==> src/rtl/hazard_unit_mc_if.sv <==
// Pipeline <-> hazard unit signal bundle.
// The master modport is the pipeline side and the slave modport is the hazard unit.
interface hazard_unit_mc_if #(
  parameter int REG_ADDR_W = 5
);
  logic                  ICacheMiss;
  logic                  DCacheMiss;
  logic                  BranchE;
  logic                  JalrE;
  logic                  JalD;
  logic                  MdStartE;
  logic [REG_ADDR_W-1:0] Rs1D;
  logic [REG_ADDR_W-1:0] Rs2D;
  logic [REG_ADDR_W-1:0] Rs1E;
  logic [REG_ADDR_W-1:0] Rs2E;
  logic [REG_ADDR_W-1:0] RdE;
  logic [REG_ADDR_W-1:0] RdM;
  logic [REG_ADDR_W-1:0] RdW;
  logic [1:0]            RegReadD;
  logic [1:0]            RegReadE;
  logic [2:0]            RegWriteM;
  logic [2:0]            RegWriteW;
  logic                  MemToRegE;
  logic                  StallF, FlushF, StallD, FlushD, StallE, FlushE;
  logic                  StallM, FlushM, StallW, FlushW;
  logic [1:0]            Forward1E;
  logic [1:0]            Forward2E;
  logic                  MdBusy;
  logic                  MdDone;

  modport master (
    output ICacheMiss, DCacheMiss, BranchE, JalrE, JalD, MdStartE,
           Rs1D, Rs2D, Rs1E, Rs2E, RdE, RdM, RdW,
           RegReadD, RegReadE, RegWriteM, RegWriteW, MemToRegE,
    input  StallF, FlushF, StallD, FlushD, StallE, FlushE,
           StallM, FlushM, StallW, FlushW, Forward1E, Forward2E, MdBusy, MdDone
  );

  modport slave (
    input  ICacheMiss, DCacheMiss, BranchE, JalrE, JalD, MdStartE,
           Rs1D, Rs2D, Rs1E, Rs2E, RdE, RdM, RdW,
           RegReadD, RegReadE, RegWriteM, RegWriteW, MemToRegE,
    output StallF, FlushF, StallD, FlushD, StallE, FlushE,
           StallM, FlushM, StallW, FlushW, Forward1E, Forward2E, MdBusy, MdDone
  );
endinterface

==> src/rtl/hazard_unit_mc.sv <==
// Five-stage pipeline hazard unit: forwarding, load-use bubbles, cache-miss stalls and a mul/div interlock.
// Defining HAZARD_PERF_CNT_EN adds the StallCycCnt/FlushCycCnt performance counters.
module hazard_unit_mc #(
  parameter int REG_ADDR_W = 5,
  parameter int MD_LAT     = 4,
  parameter int CNT_W      = 32
) (
  input  logic             clk,
  input  logic             CpuRstN,
  hazard_unit_mc_if.slave  hz
`ifdef HAZARD_PERF_CNT_EN
  ,
  output logic [CNT_W-1:0] StallCycCnt,
  output logic [CNT_W-1:0] FlushCycCnt
`endif
);

  typedef enum logic {RUN, MD_BUSY} state_t;

  localparam bit         MD_MULTI = (MD_LAT > 1);
  localparam logic [7:0] MD_LOAD  = 8'((MD_LAT > 1) ? (MD_LAT - 2) : 0);

  state_t     state;
  logic [7:0] mdcnt;
  logic       loaduse;
  logic       mdstall;

  function automatic logic [1:0] fwd_sel(
    input logic [REG_ADDR_W-1:0] rs,
    input logic                  used,
    input logic [REG_ADDR_W-1:0] rd_m,
    input logic [2:0]            wr_m,
    input logic [REG_ADDR_W-1:0] rd_w,
    input logic [2:0]            wr_w
  );
    if (used && rd_m == rs && rd_m != REG_ADDR_W'(0) && wr_m != 3'd0)
      return 2'b10;
    else if (used && rd_w == rs && rd_w != REG_ADDR_W'(0) && wr_w != 3'd0)
      return 2'b01;
    else
      return 2'b00;
  endfunction

  always_comb begin
    loaduse = hz.MemToRegE && (hz.RdE != REG_ADDR_W'(0)) &&
              ((hz.RdE == hz.Rs1D && hz.RegReadD[1]) ||
               (hz.RdE == hz.Rs2D && hz.RegReadD[0]));
    mdstall = (state == RUN && hz.MdStartE && MD_MULTI) ||
              (state == MD_BUSY && mdcnt != 8'd0);
  end

  // Reset forces a global flush; otherwise the first matching hazard class wins.
  always_comb begin
    hz.StallF = 1'b0;
    hz.FlushF = 1'b0;
    hz.StallD = 1'b0;
    hz.FlushD = 1'b0;
    hz.StallE = 1'b0;
    hz.FlushE = 1'b0;
    hz.StallM = 1'b0;
    hz.FlushM = 1'b0;
    hz.StallW = 1'b0;
    hz.FlushW = 1'b0;
    if (!CpuRstN) begin
      hz.FlushF = 1'b1;
      hz.FlushD = 1'b1;
      hz.FlushE = 1'b1;
      hz.FlushM = 1'b1;
      hz.FlushW = 1'b1;
    end else if (hz.DCacheMiss) begin
      hz.StallF = 1'b1;
      hz.StallD = 1'b1;
      hz.StallE = 1'b1;
      hz.StallM = 1'b1;
      hz.FlushW = 1'b1;
    end else if (mdstall) begin
      hz.StallF = 1'b1;
      hz.StallD = 1'b1;
      hz.StallE = 1'b1;
      hz.FlushM = 1'b1;
    end else if (loaduse) begin
      hz.StallF = 1'b1;
      hz.StallD = 1'b1;
      hz.FlushE = 1'b1;
    end else if (hz.BranchE || hz.JalrE) begin
      hz.FlushD = 1'b1;
      hz.FlushE = 1'b1;
    end else if (hz.JalD) begin
      hz.FlushD = 1'b1;
    end else if (hz.ICacheMiss) begin
      hz.StallF = 1'b1;
      hz.FlushD = 1'b1;
    end
  end

  always_comb begin
    hz.Forward1E = 2'b00;
    hz.Forward2E = 2'b00;
    if (CpuRstN) begin
      hz.Forward1E = fwd_sel(hz.Rs1E, hz.RegReadE[1], hz.RdM, hz.RegWriteM, hz.RdW, hz.RegWriteW);
      hz.Forward2E = fwd_sel(hz.Rs2E, hz.RegReadE[0], hz.RdM, hz.RegWriteM, hz.RdW, hz.RegWriteW);
    end
    hz.MdBusy = CpuRstN && (state == MD_BUSY);
    hz.MdDone = CpuRstN && (state == MD_BUSY) && !hz.DCacheMiss && (mdcnt == 8'd0);
  end

  // MdStartE is ignored while busy: the finishing op is still in E on its done cycle.
  always_ff @(posedge clk) begin
    if (!CpuRstN) begin
      state <= RUN;
      mdcnt <= 8'd0;
    end else begin
      case (state)
        RUN: begin
          if (hz.MdStartE && MD_MULTI && !hz.DCacheMiss) begin
            state <= MD_BUSY;
            mdcnt <= MD_LOAD;
          end
        end
        MD_BUSY: begin
          if (!hz.DCacheMiss) begin
            if (mdcnt != 8'd0)
              mdcnt <= mdcnt - 8'd1;
            else
              state <= RUN;
          end
        end
        default: state <= RUN;
      endcase
    end
  end

`ifdef HAZARD_PERF_CNT_EN
  logic flush_prio;

  // Counts only the flushes raised by load-use, control transfers and I-cache bubbles.
  assign flush_prio = CpuRstN && !hz.DCacheMiss && !mdstall &&
                      (loaduse || hz.BranchE || hz.JalrE || hz.JalD || hz.ICacheMiss);

  always_ff @(posedge clk) begin
    if (!CpuRstN) begin
      StallCycCnt <= '0;
      FlushCycCnt <= '0;
    end else begin
      if (hz.StallF)
        StallCycCnt <= StallCycCnt + CNT_W'(1);
      if (flush_prio)
        FlushCycCnt <= FlushCycCnt + CNT_W'(1);
    end
  end
`endif

endmodule

==> src/flat_wrapper.sv <==
// flat-port wrapper written by rule: the top's interface ports become plain ports
module hazard_unit_mc_flat 
#(
  parameter int REG_ADDR_W = 5,
  parameter int MD_LAT     = 4,
  parameter int CNT_W      = 32
)
  (clk, CpuRstN, hz_ICacheMiss, hz_DCacheMiss, hz_BranchE, hz_JalrE, hz_JalD, hz_MdStartE, hz_Rs1D, hz_Rs2D, hz_Rs1E, hz_Rs2E, hz_RdE, hz_RdM, hz_RdW, hz_RegReadD, hz_RegReadE, hz_RegWriteM, hz_RegWriteW, hz_MemToRegE, hz_StallF, hz_FlushF, hz_StallD, hz_FlushD, hz_StallE, hz_FlushE, hz_StallM, hz_FlushM, hz_StallW, hz_FlushW, hz_Forward1E, hz_Forward2E, hz_MdBusy, hz_MdDone);
  hazard_unit_mc_if #(.REG_ADDR_W(REG_ADDR_W)) hz_i ();
  input  logic clk;
  input  logic CpuRstN;
  input wire logic [$bits(hz_i.ICacheMiss)-1:0] hz_ICacheMiss;
  input wire logic [$bits(hz_i.DCacheMiss)-1:0] hz_DCacheMiss;
  input wire logic [$bits(hz_i.BranchE)-1:0] hz_BranchE;
  input wire logic [$bits(hz_i.JalrE)-1:0] hz_JalrE;
  input wire logic [$bits(hz_i.JalD)-1:0] hz_JalD;
  input wire logic [$bits(hz_i.MdStartE)-1:0] hz_MdStartE;
  input wire logic [$bits(hz_i.Rs1D)-1:0] hz_Rs1D;
  input wire logic [$bits(hz_i.Rs2D)-1:0] hz_Rs2D;
  input wire logic [$bits(hz_i.Rs1E)-1:0] hz_Rs1E;
  input wire logic [$bits(hz_i.Rs2E)-1:0] hz_Rs2E;
  input wire logic [$bits(hz_i.RdE)-1:0] hz_RdE;
  input wire logic [$bits(hz_i.RdM)-1:0] hz_RdM;
  input wire logic [$bits(hz_i.RdW)-1:0] hz_RdW;
  input wire logic [$bits(hz_i.RegReadD)-1:0] hz_RegReadD;
  input wire logic [$bits(hz_i.RegReadE)-1:0] hz_RegReadE;
  input wire logic [$bits(hz_i.RegWriteM)-1:0] hz_RegWriteM;
  input wire logic [$bits(hz_i.RegWriteW)-1:0] hz_RegWriteW;
  input wire logic [$bits(hz_i.MemToRegE)-1:0] hz_MemToRegE;
  output wire logic [$bits(hz_i.StallF)-1:0] hz_StallF;
  output wire logic [$bits(hz_i.FlushF)-1:0] hz_FlushF;
  output wire logic [$bits(hz_i.StallD)-1:0] hz_StallD;
  output wire logic [$bits(hz_i.FlushD)-1:0] hz_FlushD;
  output wire logic [$bits(hz_i.StallE)-1:0] hz_StallE;
  output wire logic [$bits(hz_i.FlushE)-1:0] hz_FlushE;
  output wire logic [$bits(hz_i.StallM)-1:0] hz_StallM;
  output wire logic [$bits(hz_i.FlushM)-1:0] hz_FlushM;
  output wire logic [$bits(hz_i.StallW)-1:0] hz_StallW;
  output wire logic [$bits(hz_i.FlushW)-1:0] hz_FlushW;
  output wire logic [$bits(hz_i.Forward1E)-1:0] hz_Forward1E;
  output wire logic [$bits(hz_i.Forward2E)-1:0] hz_Forward2E;
  output wire logic [$bits(hz_i.MdBusy)-1:0] hz_MdBusy;
  output wire logic [$bits(hz_i.MdDone)-1:0] hz_MdDone;
  assign hz_i.ICacheMiss = hz_ICacheMiss;
  assign hz_i.DCacheMiss = hz_DCacheMiss;
  assign hz_i.BranchE = hz_BranchE;
  assign hz_i.JalrE = hz_JalrE;
  assign hz_i.JalD = hz_JalD;
  assign hz_i.MdStartE = hz_MdStartE;
  assign hz_i.Rs1D = hz_Rs1D;
  assign hz_i.Rs2D = hz_Rs2D;
  assign hz_i.Rs1E = hz_Rs1E;
  assign hz_i.Rs2E = hz_Rs2E;
  assign hz_i.RdE = hz_RdE;
  assign hz_i.RdM = hz_RdM;
  assign hz_i.RdW = hz_RdW;
  assign hz_i.RegReadD = hz_RegReadD;
  assign hz_i.RegReadE = hz_RegReadE;
  assign hz_i.RegWriteM = hz_RegWriteM;
  assign hz_i.RegWriteW = hz_RegWriteW;
  assign hz_i.MemToRegE = hz_MemToRegE;
  assign hz_StallF = hz_i.StallF;
  assign hz_FlushF = hz_i.FlushF;
  assign hz_StallD = hz_i.StallD;
  assign hz_FlushD = hz_i.FlushD;
  assign hz_StallE = hz_i.StallE;
  assign hz_FlushE = hz_i.FlushE;
  assign hz_StallM = hz_i.StallM;
  assign hz_FlushM = hz_i.FlushM;
  assign hz_StallW = hz_i.StallW;
  assign hz_FlushW = hz_i.FlushW;
  assign hz_Forward1E = hz_i.Forward1E;
  assign hz_Forward2E = hz_i.Forward2E;
  assign hz_MdBusy = hz_i.MdBusy;
  assign hz_MdDone = hz_i.MdDone;
  hazard_unit_mc #(.REG_ADDR_W(REG_ADDR_W), .MD_LAT(MD_LAT), .CNT_W(CNT_W)) u_core (.clk(clk), .CpuRstN(CpuRstN), .hz(hz_i));
endmodule
==> config.mk <==
export PLATFORM = asap7
export DESIGN_NAME = hazard_unit_mc_flat
export DESIGN_NICKNAME = d
export VERILOG_FILES = /design/src/rtl/hazard_unit_mc_if.sv /design/src/rtl/hazard_unit_mc.sv /design/src/flat_wrapper.sv
export SDC_FILE = /design/constraint.sdc
export NUM_CORES = 1
export LEC_CHECK = 0
export ABC_AREA = 1
export BUFFER_PORTS_ARGS = -buffer_cell BUFx3_ASAP7_75t_R
export CAP_MARGIN = 10
export CORE_UTILIZATION = 35
export CORNER = TC
export CTS_BUF_LIST = BUFx8_ASAP7_75t_R
export CTS_CLUSTER_SIZE = 30
export DETAILED_ROUTE_END_ITERATION = 12
export GPL_TIMING_DRIVEN = 1
export HOLD_SLACK_MARGIN = 12.0
export PLACE_DENSITY = 0.59
export SETUP_SLACK_MARGIN = 50.0
export SYNTH_ARGS = -nofsm -noshare
export SYNTH_HDL_FRONTEND = slang
export SYNTH_SLANG_ARGS = --single-unit
==> constraint.sdc <==
# times in ps, capacitances in fF
create_clock -name clk -period 596 [get_ports clk]
set_clock_uncertainty 10 [all_clocks]
set_input_delay 0 -clock clk [delete_from_list [all_inputs] [get_ports clk]]
set_output_delay 0 -clock clk [all_outputs]
set_load 3 [all_outputs]
==> asap7_excerpts/config.mk <==
# Excerpt of asap7/config.mk
# A value set with ?= is a default, which the design's own settings replace.
export DONT_USE_CELLS          = *x1p*_ASAP7* *xp*_ASAP7*
export DONT_USE_CELLS          += SDF* ICG*
export IO_PLACER_H             ?= M4
export IO_PLACER_V             ?= M5
export MIN_ROUTING_LAYER       ?= M2
export MIN_CLK_ROUTING_LAYER   ?= M4
export MAX_ROUTING_LAYER       ?= M7
==> asap7_excerpts/tech.lef <==
# Excerpt of asap7/lef/asap7_tech_1x_201209.lef
LAYER M1
  TYPE ROUTING ;
  DIRECTION VERTICAL ;
  PITCH 0.036 ;
  WIDTH 0.018 ;
END M1
LAYER M2
  TYPE ROUTING ;
  DIRECTION HORIZONTAL ;
  WIDTH 0.018 ;
  PITCH 0.045 0.036 ;
END M2
LAYER M3
  TYPE ROUTING ;
  DIRECTION VERTICAL ;
  PITCH 0.036 ;
  WIDTH 0.018 ;
END M3
LAYER M4
  TYPE ROUTING ;
  DIRECTION HORIZONTAL ;
  PITCH 0.048 ;
  WIDTH 0.024 ;
END M4
LAYER M5
  TYPE ROUTING ;
  DIRECTION VERTICAL ;
  PITCH 0.048 ;
  WIDTH 0.024 ;
END M5
LAYER M6
  TYPE ROUTING ;
  DIRECTION HORIZONTAL ;
  PITCH 0.064 ;
  WIDTH 0.032 ;
END M6
LAYER M7
  TYPE ROUTING ;
  DIRECTION VERTICAL ;
  PITCH 0.064 ;
  WIDTH 0.032 ;
  TYPE ROUTING ;
  DIRECTION VERTICAL ;
END M7
# Excerpt of asap7/lef/asap7sc7p5t_28_R_1x_220121a.lef
SITE asap7sc7p5t
  CLASS CORE ;
  SIZE 0.054 BY 0.270 ;
END asap7sc7p5t
==> asap7_excerpts/setRC.tcl <==
# Excerpt of asap7/setRC.tcl
# Resistance in kohm and capacitance in fF, per um of wire. Final timing uses extracted values instead.
set_layer_rc -layer M2 -resistance 4.62311E-02 -capacitance 1.84542E-01
set_layer_rc -layer M3 -resistance 3.63251E-02 -capacitance 1.53955E-01
set_layer_rc -layer M4 -resistance 2.03083E-02 -capacitance 1.89434E-01
set_layer_rc -layer M5 -resistance 1.93005E-02 -capacitance 1.71593E-01
set_layer_rc -layer M6 -resistance 1.18619E-02 -capacitance 1.76146E-01
set_layer_rc -layer M7 -resistance 1.25311E-02 -capacitance 1.47030E-01
set_wire_rc -signal -resistance 3.23151E-02 -capacitance 1.73323E-01
set_wire_rc -clock -resistance 5.13971E-02 -capacitance 1.44549E-01
==> asap7_excerpts/cells.lib <==
/* An excerpt, not the whole library; the values are those that the flow read. It holds, for a
   selection of cell families, the type with the most total area after synthesis of run 1. Some
   cells of the worst setup path after synthesis of run 1 are included. Some of that path's arcs
   have their delay table, with only the index points near the path's slews and loads. Further
   tables are examples, with their first few index points only. All files have the units and
   conditions of the first. Other cells, attributes and tables are omitted. */
/* asap7/lib/NLDM/asap7sc7p5t_AO_RVT_TT_nldm_211120.lib.gz */
library (asap7sc7p5t_AO_RVT_TT_nldm_211120) {
  delay_model : table_lookup;
  capacitive_load_unit (1,ff);
  leakage_power_unit : "1pW";
  time_unit : "1ps";
  voltage_unit : "1V";
  input_threshold_pct_fall : 50;
  input_threshold_pct_rise : 50;
  nom_temperature : 25;
  nom_voltage : 0.7;
  output_threshold_pct_fall : 50;
  output_threshold_pct_rise : 50;
  slew_lower_threshold_pct_fall : 10;
  slew_lower_threshold_pct_rise : 10;
  slew_upper_threshold_pct_fall : 90;
  slew_upper_threshold_pct_rise : 90;
  operating_conditions (PVT_0P7V_25C) {
    process : 1;
    temperature : 25;
    voltage : 0.7;
  }
  lu_table_template (delay_template_7x7_x1) {
    variable_1 : input_net_transition;
    variable_2 : total_output_net_capacitance;
  }
  power_lut_template (power_template_7x7_x1) {
    variable_1 : input_transition_time;
    variable_2 : total_output_net_capacitance;
  }
  cell (AOI21x1_ASAP7_75t_R) {
    area : 0.11664;
    leakage_power () {
      value : 126.959;
    }
    pin (Y) {
      direction : output;
      function : "(!A1 * !B) + (!A2 * !B)";
      timing () {
        related_pin : "A2";
        timing_sense : negative_unate;
        timing_type : combinational;
        cell_fall (delay_template_7x7_x1) {
          index_1 ("20, 40");
          index_2 ("1.44, 2.88, 5.76, 11.52");
          values ( \
            "13.3614, 17.7008, 25.9404, 42.3269", \
            "16.7794, 21.8327, 30.7354, 47.1422" \
          );
        }
      }
      internal_power () {
        related_pin : "B";
        when : "(!A1 * !A2)";
        rise_power (power_template_7x7_x1) {
          index_1 ("5, 10, 20");
          index_2 ("0.36, 0.72");
          values ( \
            "0.253657, 0.257604", \
            "0.247912, 0.252821", \
            "0.24765, 0.247589" \
          );
        }
      }
    }
    pin (A1) {
      direction : input;
      capacitance : 1.11252;
    }
    pin (A2) {
      direction : input;
      capacitance : 0.963289;
    }
    pin (B) {
      direction : input;
      capacitance : 1.13437;
    }
  }
}
/* asap7/lib/NLDM/asap7sc7p5t_INVBUF_RVT_TT_nldm_220122.lib.gz */
library (asap7sc7p5t_INVBUF_RVT_TT_nldm_211120) {
  lu_table_template (delay_template_7x7_x1) {
    variable_1 : input_net_transition;
    variable_2 : total_output_net_capacitance;
  }
  cell (BUFx6f_ASAP7_75t_R) {
    area : 0.1458;
    pin (Y) {
      direction : output;
      function : "A";
      timing () {
        related_pin : "A";
        timing_sense : positive_unate;
        timing_type : combinational;
        cell_fall (delay_template_7x7_x1) {
          index_1 ("20, 40");
          index_2 ("2.88, 5.76, 11.52");
          values ( \
            "21.2604, 23.4789, 27.2467", \
            "27.2737, 29.6023, 33.501" \
          );
        }
      }
    }
    pin (A) {
      direction : input;
      capacitance : 1.20287;
    }
  }
}
/* asap7/lib/NLDM/asap7sc7p5t_OA_RVT_TT_nldm_211120.lib.gz */
library (asap7sc7p5t_OA_RVT_TT_nldm_211120) {
  cell (OAI21x1_ASAP7_75t_R) {
    area : 0.11664;
    leakage_power () {
      value : 140.085;
    }
    pin (Y) {
      direction : output;
      function : "(!A1 * !A2) + (!B)";
    }
    pin (A1) {
      direction : input;
      capacitance : 1.1124;
    }
    pin (A2) {
      direction : input;
      capacitance : 0.952497;
    }
    pin (B) {
      direction : input;
      capacitance : 1.25069;
    }
  }
}
/* asap7/lib/NLDM/asap7sc7p5t_SEQ_RVT_TT_nldm_220123.lib */
library (asap7sc7p5t_SEQ_RVT_TT_nldm_220123) {
  lu_table_template (delay_template_7x7) {
    variable_1 : input_net_transition;
    variable_2 : total_output_net_capacitance;
  }
  power_lut_template (passive_power_template_7x1) {
    variable_1 : input_transition_time;
  }
  cell (DFFHQNx1_ASAP7_75t_R) {
    area : 0.2916;
    leakage_power () {
      value : 229.737;
    }
    pin (QN) {
      direction : output;
      function : "IQN";
      timing () {
        related_pin : "CLK";
        timing_sense : non_unate;
        timing_type : rising_edge;
        cell_fall (delay_template_7x7) {
          index_1 ("5, 10, 20");
          index_2 ("2.88, 5.76");
          values ( \
            "58.9449, 71.3712", \
            "60.6831, 73.1098", \
            "63.9543, 76.3841" \
          );
        }
      }
    }
    pin (CLK) {
      direction : input;
      capacitance : 0.474736;
      internal_power () {
        when : "(!D * !QN)";
        fall_power (passive_power_template_7x1) {
          index_1 ("5, 10, 20");
          values ( \
            "0.573837, 0.570405, 0.564506" \
          );
        }
      }
    }
    pin (D) {
      direction : input;
      capacitance : 0.558822;
    }
    ff (IQN,IQNN) {
      clocked_on : "CLK";
      next_state : "!D";
    }
  }
}
/* asap7/lib/NLDM/asap7sc7p5t_SIMPLE_RVT_TT_nldm_211120.lib.gz */
library (asap7sc7p5t_SIMPLE_RVT_TT_nldm_211120) {
  lu_table_template (delay_template_7x7_x1) {
    variable_1 : input_net_transition;
    variable_2 : total_output_net_capacitance;
  }
  cell (NAND2x1_ASAP7_75t_R) {
    area : 0.08748;
    leakage_power () {
      value : 91.2355;
    }
    pin (Y) {
      direction : output;
      function : "(!A) + (!B)";
    }
    pin (A) {
      direction : input;
      capacitance : 0.990183;
    }
    pin (B) {
      direction : input;
      capacitance : 0.990331;
    }
  }
  cell (NAND2x2_ASAP7_75t_R) {
    area : 0.1458;
    pin (Y) {
      direction : output;
      function : "(!A) + (!B)";
      timing () {
        related_pin : "B";
        timing_sense : negative_unate;
        timing_type : combinational;
        cell_rise (delay_template_7x7_x1) {
          index_1 ("10, 20");
          index_2 ("1.44, 2.88, 5.76");
          values ( \
            "10.295, 13.3457, 19.2224", \
            "13.4508, 16.9193, 22.8014" \
          );
        }
      }
    }
    pin (A) {
      direction : input;
      capacitance : 1.92205;
    }
    pin (B) {
      direction : input;
      capacitance : 2.03952;
    }
  }
  cell (NOR3x2_ASAP7_75t_R) {
    area : 0.2916;
    pin (Y) {
      direction : output;
      function : "(!A * !B * !C)";
      timing () {
        related_pin : "A";
        timing_sense : negative_unate;
        timing_type : combinational;
        cell_fall (delay_template_7x7_x1) {
          index_1 ("20, 40");
          index_2 ("2.88, 5.76, 11.52");
          values ( \
            "16.4312, 21.3697, 31.0792", \
            "21.3755, 27.9257, 37.9333" \
          );
        }
      }
    }
    pin (A) {
      direction : input;
      capacitance : 2.66285;
    }
    pin (B) {
      direction : input;
      capacitance : 2.60414;
    }
    pin (C) {
      direction : input;
      capacitance : 2.40228;
    }
  }
  cell (XOR2x2_ASAP7_75t_R) {
    area : 0.16038;
    leakage_power () {
      value : 239.295;
    }
    pin (Y) {
      direction : output;
      function : "(A * !B) + (!A * B)";
    }
    pin (A) {
      direction : input;
      capacitance : 0.920837;
    }
    pin (B) {
      direction : input;
      capacitance : 0.972031;
    }
  }
}
== Use of the excerpt's cells after synthesis of run 1 ==
{| class="wikitable"
|+ Cells by type
! cell !! number !! area of all instances (µm²)
|-
| DFFHQNx1 || 9 || 2.624
|-
| AOI21x1 || 19 || 2.216
|-
| XOR2x2 || 13 || 2.085
|-
| NAND2x1 || 19 || 1.662
|-
| OAI21x1 || 13 || 1.516
|-
| NAND2x2 || 2 || 0.292
|-
| NOR3x2 || 1 || 0.292
|-
| BUFx6f || 1 || 0.146
|-
| types not in the excerpt (23) || 106 || 10.089
|-
| total || 183 || 20.922
|}

== Cell delays on the worst setup path before layout of run 1 ==
OpenSTA, ideal clock, no wires.

* Path type: register to output
* Clock arrival at the launching flip-flop: 0.0 ps

{| class="wikitable"
|+ Arcs
! cell !! pins !! edges !! input transition (ps) !! output load (fF) !! cell delay (ps) !! arrival at the output (ps)
|-
| DFFHQNx1 || CLK->QN || rise->fall || 0.0 || 3.47 || 59.7 || 59.7
|-
| NAND2x2 || A->Y || fall->rise || 38.7 || 4.71 || 29.1 || 88.9
|-
| NOR3x2 || A->Y || rise->fall || 33.1 || 4.71 || 23.5 || 112.4
|-
| NAND3x2 || A->Y || fall->rise || 29.7 || 2.61 || 20.6 || 133.0
|-
| AOI21x1 || A2->Y || rise->fall || 29.9 || 4.21 || 23.7 || 156.7
|-
| BUFx6f || A->Y || fall->fall || 33.3 || 10.61 || 30.8 || 187.4
|-
| NAND2x2 || B->Y || fall->rise || 17.3 || 2.05 || 14.0 || 201.5
|-
| NOR2x2 || B->Y || rise->fall || 22.0 || 1.98 || 13.4 || 214.8
|-
| AOI21x1 || A2->Y || fall->rise || 16.9 || 3.00 || 22.4 || 237.3
|}

* Arrival: 237.3 ps
* Data required time: 586.0 ps
* Path slack: 348.7 ps

==> out/metrics.csv, run 1 <==
stage,metric,value,unit
outcome,status,"finished, final reports clean",
power,Peak supply drop,0.000652,V
grt,M3 Usage GRT,11.7,%
placed_design,cell count after placement,301,
drt,Remaining DRCs,0,
synth,number of synthesized register bits,9,
synth,"Cell Area, Synth",20.9,um2
power,leakage dissipation,23.8,nW
drt,WL final,465,um
die,row cnt,28,
clocking,hold_buf cts,6,
cells_and_area,final layout net count,310,
setup_path,Worst EP arrival,337,ps
die,Die H,9.73,um
clocking,# resized after CTS,0,
drt,1st-pass router iterations,4,
power,Pwr Total,0.0000872,W
cells_and_area,Post-Layout Cell Count,311,
clocking,CTS Root Buffer Type,BUFx8,
drt,1st-iter DRT viols,13,
clocking,CTS Sinks,9,
synth,Mean Syn Cell Area,0.114,um2
drt,vias,1751,
clocking,worst skew pair latency,42,ps
sta,final setup vio count,0,
clocking,# H-tree levels,1,
job,max_cap viols,0,
grt,total congestion overflow,0,
sta,Final period util,58.2,%
cells_and_area,share of layout cells above drive strength 1,44.7,%
drt,wire length on M2,171,um
die,Starting Density,36.1,%
clocking,Max clock buf depth,2,
setup_path,Critical Path Fanout Max,12,
grt,first-pass GRT wire length,791,um
placed_design,Placer Congestion,0.519,
synth,"Seq/Total Area, Yosys",12.5,%
sta,Setup TNS Final,0,ps
clocking,Clock transition at path regs,11,ps
power,PwrDens,3010,nW/um2
sta,minimum period implied by the final worst setup slack,347,ps
clocking,Num CTS Buffers,3,
placed_design,hpwl dp,406,um
setup_path,Crit. End Element,primary output,
drt,WL M3,204,um
sta,RSZ-0062 raised after global routing,no,
sta,Rel. slew slack,45.1,%
sta,Final Hold Fails,0,
grt,vias in the first global route,1864,
placed_design,Port Buf Inserts,68,
sta,Max Freq,2.88,GHz
die,Die Footprint,94.7,um2
sta,Max Transition Viols Final,0,
hold_path,min-delay worst type,in2reg,
setup_path,startpoint types,register,
drt,Detail Route Antenna Nets,0,
drt,M4 routed WL,55,um
synth,Synth top area share,12.5,%
cells_and_area,Ant. Diodes,0,
die,Core Box Area,58.0,um2
grt,GR peak layer,M2,
synth,Yosys cell types,31,
grt,Tot GR Track Use,6.35,%
grt,M2 track demand over resource,12.5,%
cells_and_area,Area Growth Syn to Fin,38.6,%
synth,cell count after synthesis,183,
clocking,CTS tree,done,
synth,Synth Warn #,1,
setup_path,kind of critical path,reg2out,
synth,synth top area cells,"DFFHQNx1 13%, AOI21x1 11%, XOR2x2 10%, NAND2x1 7.9%, OAI21x1 7.2%",
drt,DR vias/cell,5.63,
grt,largest net degree at the start of global routing,16,
synth,Yosys top cell by area,DFFHQNx1,
die,Ports,70,
drt,Routed WL per cell,1.50,um
grt,M4 Usage GRT,3.67,%
die,Die W,9.73,um
synth,Mapped Nets,237,
clocking,number of setup buffers added after CTS,0,
setup_path,WP data required,586,ps
sta,Slew @ Worst Pin,176,ps
-- metal layers --
layer / vias up / share of wire, %
M1: 742 / -
M2: 877 / 37
M3: 93 / 44
M4: 39 / 12
M5: 0 / 7.1
M6: 0 / 0
M7: - / 0
-- sequential cells by signal, summed over array words and instances (netlist names) --
name,count
u_core.state,1
u_core.mdcnt,8
-- cell type report --
class                   instances  area (um2)
clock inverters                 1      0.0437
flip-flops and latches          9        2.62
multi-input cells             137        16.4
inverters                      30        1.31
repair buffers                 74        6.39
well taps                      56        1.63
clock buffers                   3       0.525
fillers                       341        29.0
tie cells                       1      0.0437
-- critical path: stages (launching register included) --
cell      delay (ps)
DFFHQNx1          95
AND2x2            45
AOI21x1           70
AOI21x1           36
AOI21x1           21
BUFx3             24
-- Yosys cell counts (all sizes together) --
master  instances
AOI22           2
OR5             2
BUF             6
NAND2          21
AND3            6
NAND3           4
AND4            3
XOR2           13
TIELO           1
NOR3            8
OA22            1
NOR2           18
AND5            1
AOI211          1
AOI21          19
DFFHQN          9
OAI22           2
INV            30
OR3             4
AND2            5
XNOR2           8
OAI21          13
OA21            2
OA211           2
OR4             1
AO21            1
-- where the power goes --
group | leakage, nW | total (W) | internal (W) | switching, W
Combinational | 21.1 | 0.0000424 | 0.0000214 | 0.0000210
Sequential | 1.99 | 0.0000203 | 0.0000190 | 0.00000127
Clock | 0.742 | 0.0000245 | 0.0000173 | 0.00000721
Total | 23.8 | 0.0000872 | 0.0000577 | 0.0000295
-- kinds of logic after synthesis --
| kind of cell | count (synthesis) | synth area share [%] |
|---|---|---|
| compound gates | 43 | 24.7 |
| xor+xnor | 21 | 16.1 |
| buf+inv | 36 | 8.71 |
| flops | 9 | 12.5 |
| other cells | 1 | 0.209 |
| simple gates | 73 | 37.8 |
-- cell usage in the layout, fill, tap and decap left out, drive strengths merged --
cell    instances
AND2            5
AND3            6
AND4            3
AND5            1
AO21            1
AOI21          19
AOI211          1
AOI22           2
BUF            77
DFFHQN          9
INV            31
NAND2          21
NAND3           4
NOR2           18
NOR3            8
OA21            2
OA211           2
OA22            1
OAI21          13
OAI22           2
OR3             4
OR4             1
OR5             2
TIELO           1
XNOR2           8
XOR2           13
-- path summary, 6_finish.rpt --
path / start / to / slack (ps) / cells after the start
max: u_core.state$_SDFF_PN0_ / hz_FlushE / 249 / 5
min: hz_DCacheMiss / u_core.mdcnt[3]$_SDFFE_PN0P_ / 18 / 5
max reg2reg: u_core.state$_SDFF_PN0_ / u_core.mdcnt[5]$_SDFFE_PN0P_ / 271 / 5
min reg2reg: u_core.mdcnt[5]$_SDFFE_PN0P_ / u_core.mdcnt[5]$_SDFFE_PN0P_ / 62 / 3
-- metrics by stage --
stage	instance area (um2)	worst slack [ps]	hold WS (ps)	utilization [%]
finish	29.0	249	17.9	50.0
global route	29.0	236	21.7	50.0
CTS	29.0	247	19.0	50.0
detailed placement	28.0	275	21.5	48.3
global placement	28.0	279	21.4	48.3
floorplan	20.9	349	14.3	-
Power figures use the tool's default switching activity.
==> run 2, diff against run 1 <==
- clock period: 596 -> 350 ps (I/O delays scaled with it)
==> run 2 against run 1 <==
Sequential power rose by 67%. Die area unchanged. Critical path depth up 2. Cell count grew 3.2%. Sequential share of layout area shrank 0.27 points. Core utilization rose by 1.5 points. Cell area up 3.0%. Clock power up 70%. Register-to-register slack got worse by 200 ps. Count of clock-buffer cells in the layout unchanged. Power up 75%. Wire length rose by 2.2%. Critical endpoint is now hz_FlushD. Largest power group unchanged. Highest routed layer unchanged.
==> out/metrics.csv, run 2 (same netlist as run 1, synthesis figures left out) <==
stage,metric,value,unit,change
outcome,status,"finished, final reports clean",,unchanged
drt,WL final,475,um,was 465 um
drt,vias,1827,,was 1751
sta,hold_ws,17.5,ps,was 17.9 ps
sta,Final Hold Fails,0,,unchanged
setup_path,crit path buf inv count,1,,unchanged
die,Die W,9.73,um,unchanged
setup_path,cell mode on critical path,AOI21x1,,unchanged
clocking,CTS Sinks,9,,unchanged
cells_and_area,"commonest non-fill, non-tap cell in the layout",BUFx3,,unchanged
drt,DR vias/cell,5.69,,was 5.63
placed_design,placed cell area,28.3,um2,was 28.0 um2
grt,largest net degree at the start of global routing,16,,unchanged
die,Ports,70,,unchanged
sta,Rel. slew slack,78.0,%,was 45.1%
setup_path,reg2reg end,u_core.mdcnt[2]$_SDFFE_PN0P_,,was u_core.mdcnt[5]$_SDFFE_PN0P_
cells_and_area,Ant. Diodes,0,,unchanged
drt,WL M3,211,um,was 204 um
clocking,# resized after CTS,0,,unchanged
cells_and_area,Final Core Density,51.5,%,was 50.0%
setup_path,Worst R2R Path Depth,8,,was 5
clocking,CTS Root Buffer Type,BUFx8,,unchanged
cells_and_area,Top Registers,"u_core.mdcnt: 8 flops, u_core.state: 1 flops",,unchanged
die,Starting Density,36.1,%,unchanged
sta,Setup TNS Final,0,ps,unchanged
setup_path,WP data required,340,ps,was 586 ps
die,row cnt,28,,unchanged
setup_path,crit path capture,hz_FlushD,,was hz_FlushE
placed_design,hpwl dp,415,um,was 406 um
drt,wire length on M2,175,um,was 171 um
die,Die H,9.73,um,unchanged
cells_and_area,post-route cell area,29.9,um2,was 29.0 um2
drt,Routed WL per cell,1.48,um,was 1.50 um
placed_design,dpl ws,62.3,ps,was 275 ps
drt,Detail Route Antenna Nets,0,,unchanged
drt,Remaining DRCs,0,,unchanged
power,PwrDens,5100,nW/um2,was 3010 nW/um2
job,max_cap viols,0,,unchanged
clocking,worst skew pair latency,42,ps,about the same
sta,final setup vio count,0,,unchanged
setup_path,Worst EP arrival,279,ps,was 337 ps
setup_path,RR Startpoint,u_core.mdcnt[3]$_SDFFE_PN0P_,,was u_core.state$_SDFF_PN0_
setup_path,startpoint types,register,,unchanged
grt,Tot GR Track Use,6.40,%,was 6.35%
sta,Max Freq,3.46,GHz,
power,Peak supply drop,0.00112,V,was 0.000652 V
setup_path,kind of critical path,reg2out,,unchanged
clocking,Max clock buf depth,2,,unchanged
setup_path,Critical Path Fanout Max,4,,was 12
grt,vias in the first global route,1846,,was 1864
setup_path,worst-path cell chain,"NAND2x1, NOR3x2, NAND3x2, AOI21x1, AOI21x1, NOR3x1, BUFx3",,"was AND2x2, AOI21x1, AOI21x1, AOI21x1, BUFx3"
sta,Max Transition Viols Final,0,,unchanged
clocking,Clock transition at path regs,11,ps,about the same
setup_path,Worst path slowest cell,DFFHQNx1,,unchanged
setup_path,cell family with most CP delay,simple AND/OR/NAND/NOR gates,,was compound AO/OA/AOI/OAI gates
hold_path,min-delay worst type,in2reg,,unchanged
clocking,# H-tree levels,1,,unchanged
clocking,CTS tree,done,,unchanged
cells_and_area,max FFs per register,8,,unchanged
grt,first-pass GRT wire length,798,um,was 791 um
cells_and_area,final layout net count,320,,was 310
clocking,Num CTS Buffers,3,,unchanged
cells_and_area,"Most flops, register",u_core.mdcnt,,unchanged
sta,RSZ-0062 raised after global routing,no,,unchanged
sta,"crit path setup slack, layout",61.3,ps,was 249 ps
sta,minimum period implied by the final worst setup slack,289,ps,
setup_path,Crit. End Element,primary output,,unchanged
cells_and_area,most frequent cells in the layout,"78 x BUFx3, 31 x INVx1, 19 x AOI21x1, 19 x NAND2x1, 16 x NOR2x1",,"was 68 x BUFx3, 31 x INVx1, 19 x AOI21x1, 19 x NAND2x1, 16 x NOR2x1"
drt,M4 routed WL,54,um,was 55 um
setup_path,CP Launch Point,u_core.mdcnt[3]$_SDFFE_PN0P_,,was u_core.state$_SDFF_PN0_
cells_and_area,Area Growth Syn to Fin,42.8,%,was 38.6%
power,leakage dissipation,25.3,nW,was 23.8 nW
placed_design,Placer Congestion,0.517,,was 0.519
sta,Final period util,82.5,%,
setup_path,worst reg-to-reg setup slack,73,ps,was 271 ps
setup_path,Worst path depth,7,,was 5
setup_path,largest stage delay on the critical path,58,ps,was 95 ps
die,Core Box Area,58.0,um2,unchanged
drt,1st-pass router iterations,4,,unchanged
cells_and_area,share of layout cells above drive strength 1,46.8,%,was 44.7%
grt,total congestion overflow,0,,unchanged
placed_design,Port Buf Inserts,68,,unchanged
drt,1st-iter DRT viols,4,,was 13
die,Die Footprint,94.7,um2,unchanged
sta,Slew @ Worst Pin,70.3,ps,was 176 ps
-- run 2: stage by stage --
step	std cells	total power, W
detailed placement	304	0.000108
finish	321	0.000152
CTS	317	0.000151
global route	321	0.000158
floorplan	183	0.0000823
global placement	304	0.000108
-- run 2: layer usage --
layer	global-route usage [%]	part of all wire, %	vias up
M1	-	-	763
M2	12.9	37	922
M3	12.0	44	102
M4	3.21	11	40
M5	3.25	6.9	0
M6	0	0	0
M7	0	0	-
-- run 2: worst min path at each step --
stage	start	to	cells past startpoint
2_1_floorplan	hz_MdStartE	u_core.state$_SDFF_PN0_	2
3_3_place_gp	CpuRstN	u_core.state$_SDFF_PN0_	2
3_5_place_dp	CpuRstN	u_core.state$_SDFF_PN0_	2
4_1_cts	hz_DCacheMiss	u_core.mdcnt[1]$_SDFFE_PN0P_	5
5_1_grt	hz_DCacheMiss	u_core.mdcnt[5]$_SDFFE_PN0P_	5
6_report	hz_DCacheMiss	u_core.mdcnt[6]$_SDFFE_PN0P_	5
-- run 2: cell type report --
type,instances,area (um2)
fill,340,28.1
multi-input combinational,137,16.4
timing repair buffer,84,7.26
sequential,9,2.62
tap,56,1.63
inverter,30,1.31
clock buffer,3,0.525
clock inverter,1,0.0437
tie,1,0.0437
-- run 2: where the power goes --
part | leakage, nW | switching [W] | internal, W | total, W
clock | 0.742 | 0.0000122 | 0.0000294 | 0.0000417
combinational | 22.5 | 0.0000373 | 0.0000395 | 0.0000769
sequential | 1.99 | 0.00000149 | 0.0000324 | 0.0000339
-- run 2: worst register-to-register path: stages, from the launching register on --
cell and delay (ps):
DFFHQNx1 58, NAND2x1 29, NOR3x2 24, NAND3x2 23, AOI21x1 26, BUFx3 35, NOR2x2 29, NAND2x1 17
AOI21x1 13
-- run 2: timing repair --
action,CTS,global route
setup endpoints to repair,6,3
pin swaps,1,4
endpoints found under the hold margin,9,0
setup buffers,3,4
gates cloned,0,0
hold buffers,6,0
==> run 3, diff against run 2 <==
- PLACE_DENSITY: 0.59 -> 0.61
- clock period: 350 -> 260 ps (I/O delays scaled with it)
==> run 3 against run 2 <==
The run now ends with setup timing unresolved. First-iteration DRC count increased to 2.8 times the previous value. Worst setup slack got worse by 89 ps. Cell count increased by 2.8%. Power increased by 40%. Sequential power increased by 33%. Sequential share of layout area decreased by 0.28 points. Die area unchanged. Count of clock-buffer cells in the layout unchanged. Register-to-register slack got worse by 72 ps. Hold slack improved by 2.6 ps. Global-route usage increased by 0.22 points. Sequential cell count unchanged. Largest cell class unchanged. Largest power group unchanged. Highest routed layer unchanged.
==> out/metrics.csv, run 3 (same netlist as run 1, synthesis figures left out) <==
stage,metric,value,unit,change
sta,hold_ws,20.1,ps,was 17.5 ps
cells_and_area,share of layout cells above drive strength 1,48.5,%,was 46.8%
cells_and_area,"Most flops, register",u_core.mdcnt,,unchanged
cells_and_area,Area Growth Syn to Fin,47.5,%,was 42.8%
clocking,CTS Sinks,9,,unchanged
drt,Remaining DRCs,0,,unchanged
drt,1st-iter DRT viols,11,,was 4
grt,vias in the first global route,1875,,was 1846
die,row cnt,28,,unchanged
cells_and_area,number of fill cells,318,,was 340
clocking,# H-tree levels,1,,unchanged
setup_path,kind of critical path,reg2out,,unchanged
setup_path,Worst path slowest cell,DFFHQNx1,,unchanged
clocking,CTS tree,done,,unchanged
cells_and_area,most frequent cells in the layout,"82 x BUFx3, 31 x INVx1, 19 x AOI21x1, 19 x NAND2x1, 16 x NOR2x1",,"was 78 x BUFx3, 31 x INVx1, 19 x AOI21x1, 19 x NAND2x1, 16 x NOR2x1"
clocking,CTS Root Buffer Type,BUFx8,,unchanged
placed_design,dpl ws,1.79,ps,was 62.3 ps
die,Die Footprint,94.7,um2,unchanged
job,max_cap viols,0,,unchanged
die,Die H,9.73,um,unchanged
sta,Rel. slew slack,67.4,%,was 78.0%
drt,Routed WL per cell,1.48,um,about the same
placed_design,hpwl dp,418,um,was 415 um
placed_design,cell count after placement,311,,was 304
die,Starting Density,36.1,%,unchanged
grt,largest net degree at the start of global routing,10,,was 16
setup_path,Critical Path Fanout Max,3,,was 4
cells_and_area,"commonest non-fill, non-tap cell in the layout",BUFx3,,unchanged
drt,1st-pass router iterations,3,,was 4
sta,Max Transition Viols Final,0,,unchanged
placed_design,placed cell area,28.9,um2,was 28.3 um2
sta,Final Hold Fails,0,,unchanged
setup_path,WP data required,250,ps,was 340 ps
cells_and_area,multi-input logic area,16.4,um2,unchanged
sta,Slew @ Worst Pin,104,ps,was 70.3 ps
grt,first-pass GRT wire length,815,um,was 798 um
setup_path,largest stage delay on the critical path,59,ps,was 58 ps
outcome,status,"finished, violations left",,"was finished, final reports clean"
die,Core Box Area,58.0,um2,unchanged
clocking,Clock transition at path regs,11,ps,about the same
cells_and_area,post-route cell area,30.9,um2,was 29.9 um2
sta,final setup vio count,6,,was 0
placed_design,Placer Congestion,0.519,,was 0.517
clocking,worst skew pair latency,42,ps,about the same
setup_path,crit path buf inv count,2,,was 1
sta,RSZ-0062 raised after global routing,yes,,was no
cells_and_area,register area,2.62,um2,unchanged
clocking,Max clock buf depth,2,,unchanged
setup_path,worst-path cell chain,"NAND2x2, NOR3x2, NAND3x2, AOI21x1, BUFx3, AOI21x1, NOR3x1, BUFx3",,"was NAND2x1, NOR3x2, NAND3x2, AOI21x1, AOI21x1, NOR3x1, BUFx3"
sta,minimum period implied by the final worst setup slack,288,ps,
setup_path,Worst EP arrival,278,ps,was 279 ps
outcome,failing checks,setup timing,,
drt,DR vias/cell,5.72,,was 5.69
sta,Max Freq,3.47,GHz,
power,PwrDens,6930,nW/um2,was 5100 nW/um2
setup_path,Crit. End Element,primary output,,unchanged
drt,Detail Route Antenna Nets,0,,unchanged
cells_and_area,max FFs per register,8,,unchanged
placed_design,Port Buf Inserts,68,,unchanged
drt,vias,1888,,was 1827
die,Ports,70,,unchanged
drt,WL final,488,um,was 475 um
drt,WL M3,211,um,unchanged
drt,wire length on M2,185,um,was 175 um
sta,"crit path setup slack, layout",-28.1,ps,was 61.3 ps
sta,Final period util,111,%,
hold_path,min-delay worst type,in2reg,,unchanged
drt,M4 routed WL,60,um,was 54 um
grt,Tot GR Track Use,6.62,%,was 6.40%
power,Peak supply drop,0.00158,V,was 0.00112 V
sta,Setup TNS Final,-110,ps,was 0 ps
setup_path,cell family with most CP delay,simple AND/OR/NAND/NOR gates,,unchanged
cells_and_area,Top Registers,"u_core.mdcnt: 8 flops, u_core.state: 1 flops",,unchanged
setup_path,startpoint types,register,,unchanged
cells_and_area,final layout net count,329,,was 320
grt,total congestion overflow,0,,unchanged
cells_and_area,Ant. Diodes,0,,unchanged
die,Die W,9.73,um,unchanged
clocking,Num CTS Buffers,3,,unchanged
power,leakage dissipation,26.7,nW,was 25.3 nW
cells_and_area,Post-Layout Cell Count,330,,was 321
==> run 3: changes by cell type in the layout (fill, tap and decap cells not counted), sizes merged <==
cell | before | now
BUF | 87 | 96
==> run 3: layout make-up <==
type / count / area share, %
Tie cell: 1 / 0.142
Timing Repair Buffer: 93 / 26.7
Clock buffer: 3 / 1.70
Tap cell: 56 / 5.29
Clock inverter: 1 / 0.142
Inverter: 30 / 4.25
Sequential cell: 9 / 8.51
Multi-Input combinational cell: 137 / 53.3
==> run 3: path summary, 6_finish.rpt <==
check	start	endpoint	slack, ps	cells after the start
worst max-delay path	u_core.mdcnt[0]$_SDFFE_PN0P_	hz_FlushD	-28	8
worst min register to register	u_core.mdcnt[5]$_SDFFE_PN0P_	u_core.mdcnt[5]$_SDFFE_PN0P_	62	3
worst min-delay path	hz_DCacheMiss	u_core.state$_SDFF_PN0_	20	4
worst max register to register	u_core.mdcnt[0]$_SDFFE_PN0P_	u_core.mdcnt[7]$_SDFFE_PN0P_	0.4	9
==> run 3: power breakdown <==
part | total [W] | leakage [nW] | internal [W] | switching [W]
logic | 0.000113 | 24.0 | 0.0000604 | 0.0000526
registers | 0.0000452 | 1.99 | 0.0000436 | 0.00000157
clock network | 0.0000555 | 0.742 | 0.0000396 | 0.0000159
==> run 3: layer usage <==
metal	track usage, %	part of all wire (%)
M2	13.6	38
M3	12.2	43
M4	3.96	12
M5	2.73	6.1
M6	0	0
M7	0	0
==> run 3: per-stage QoR <==
stage	power [W]	util (%)
floorplan	0.000111	-
global route	0.000221	53.2
finish	0.000214	53.2
CTS	0.000211	52.8
global placement	0.000147	49.8
detailed placement	0.000148	49.8
==> run 3: worst min-delay path: cells and delay by family <==
family	cells	cell delay, ps
buf+inv	2	36
compound gates	2	47
==> run 3: timing repair <==
item	in CTS	in global routing
setup buffers	6	2
pin swaps	7	4
hold buffers	7	0
gates resized for setup	3	2
setup endpoints to repair	15	16
gates cloned	0	0
hold endpoints to repair	9	0
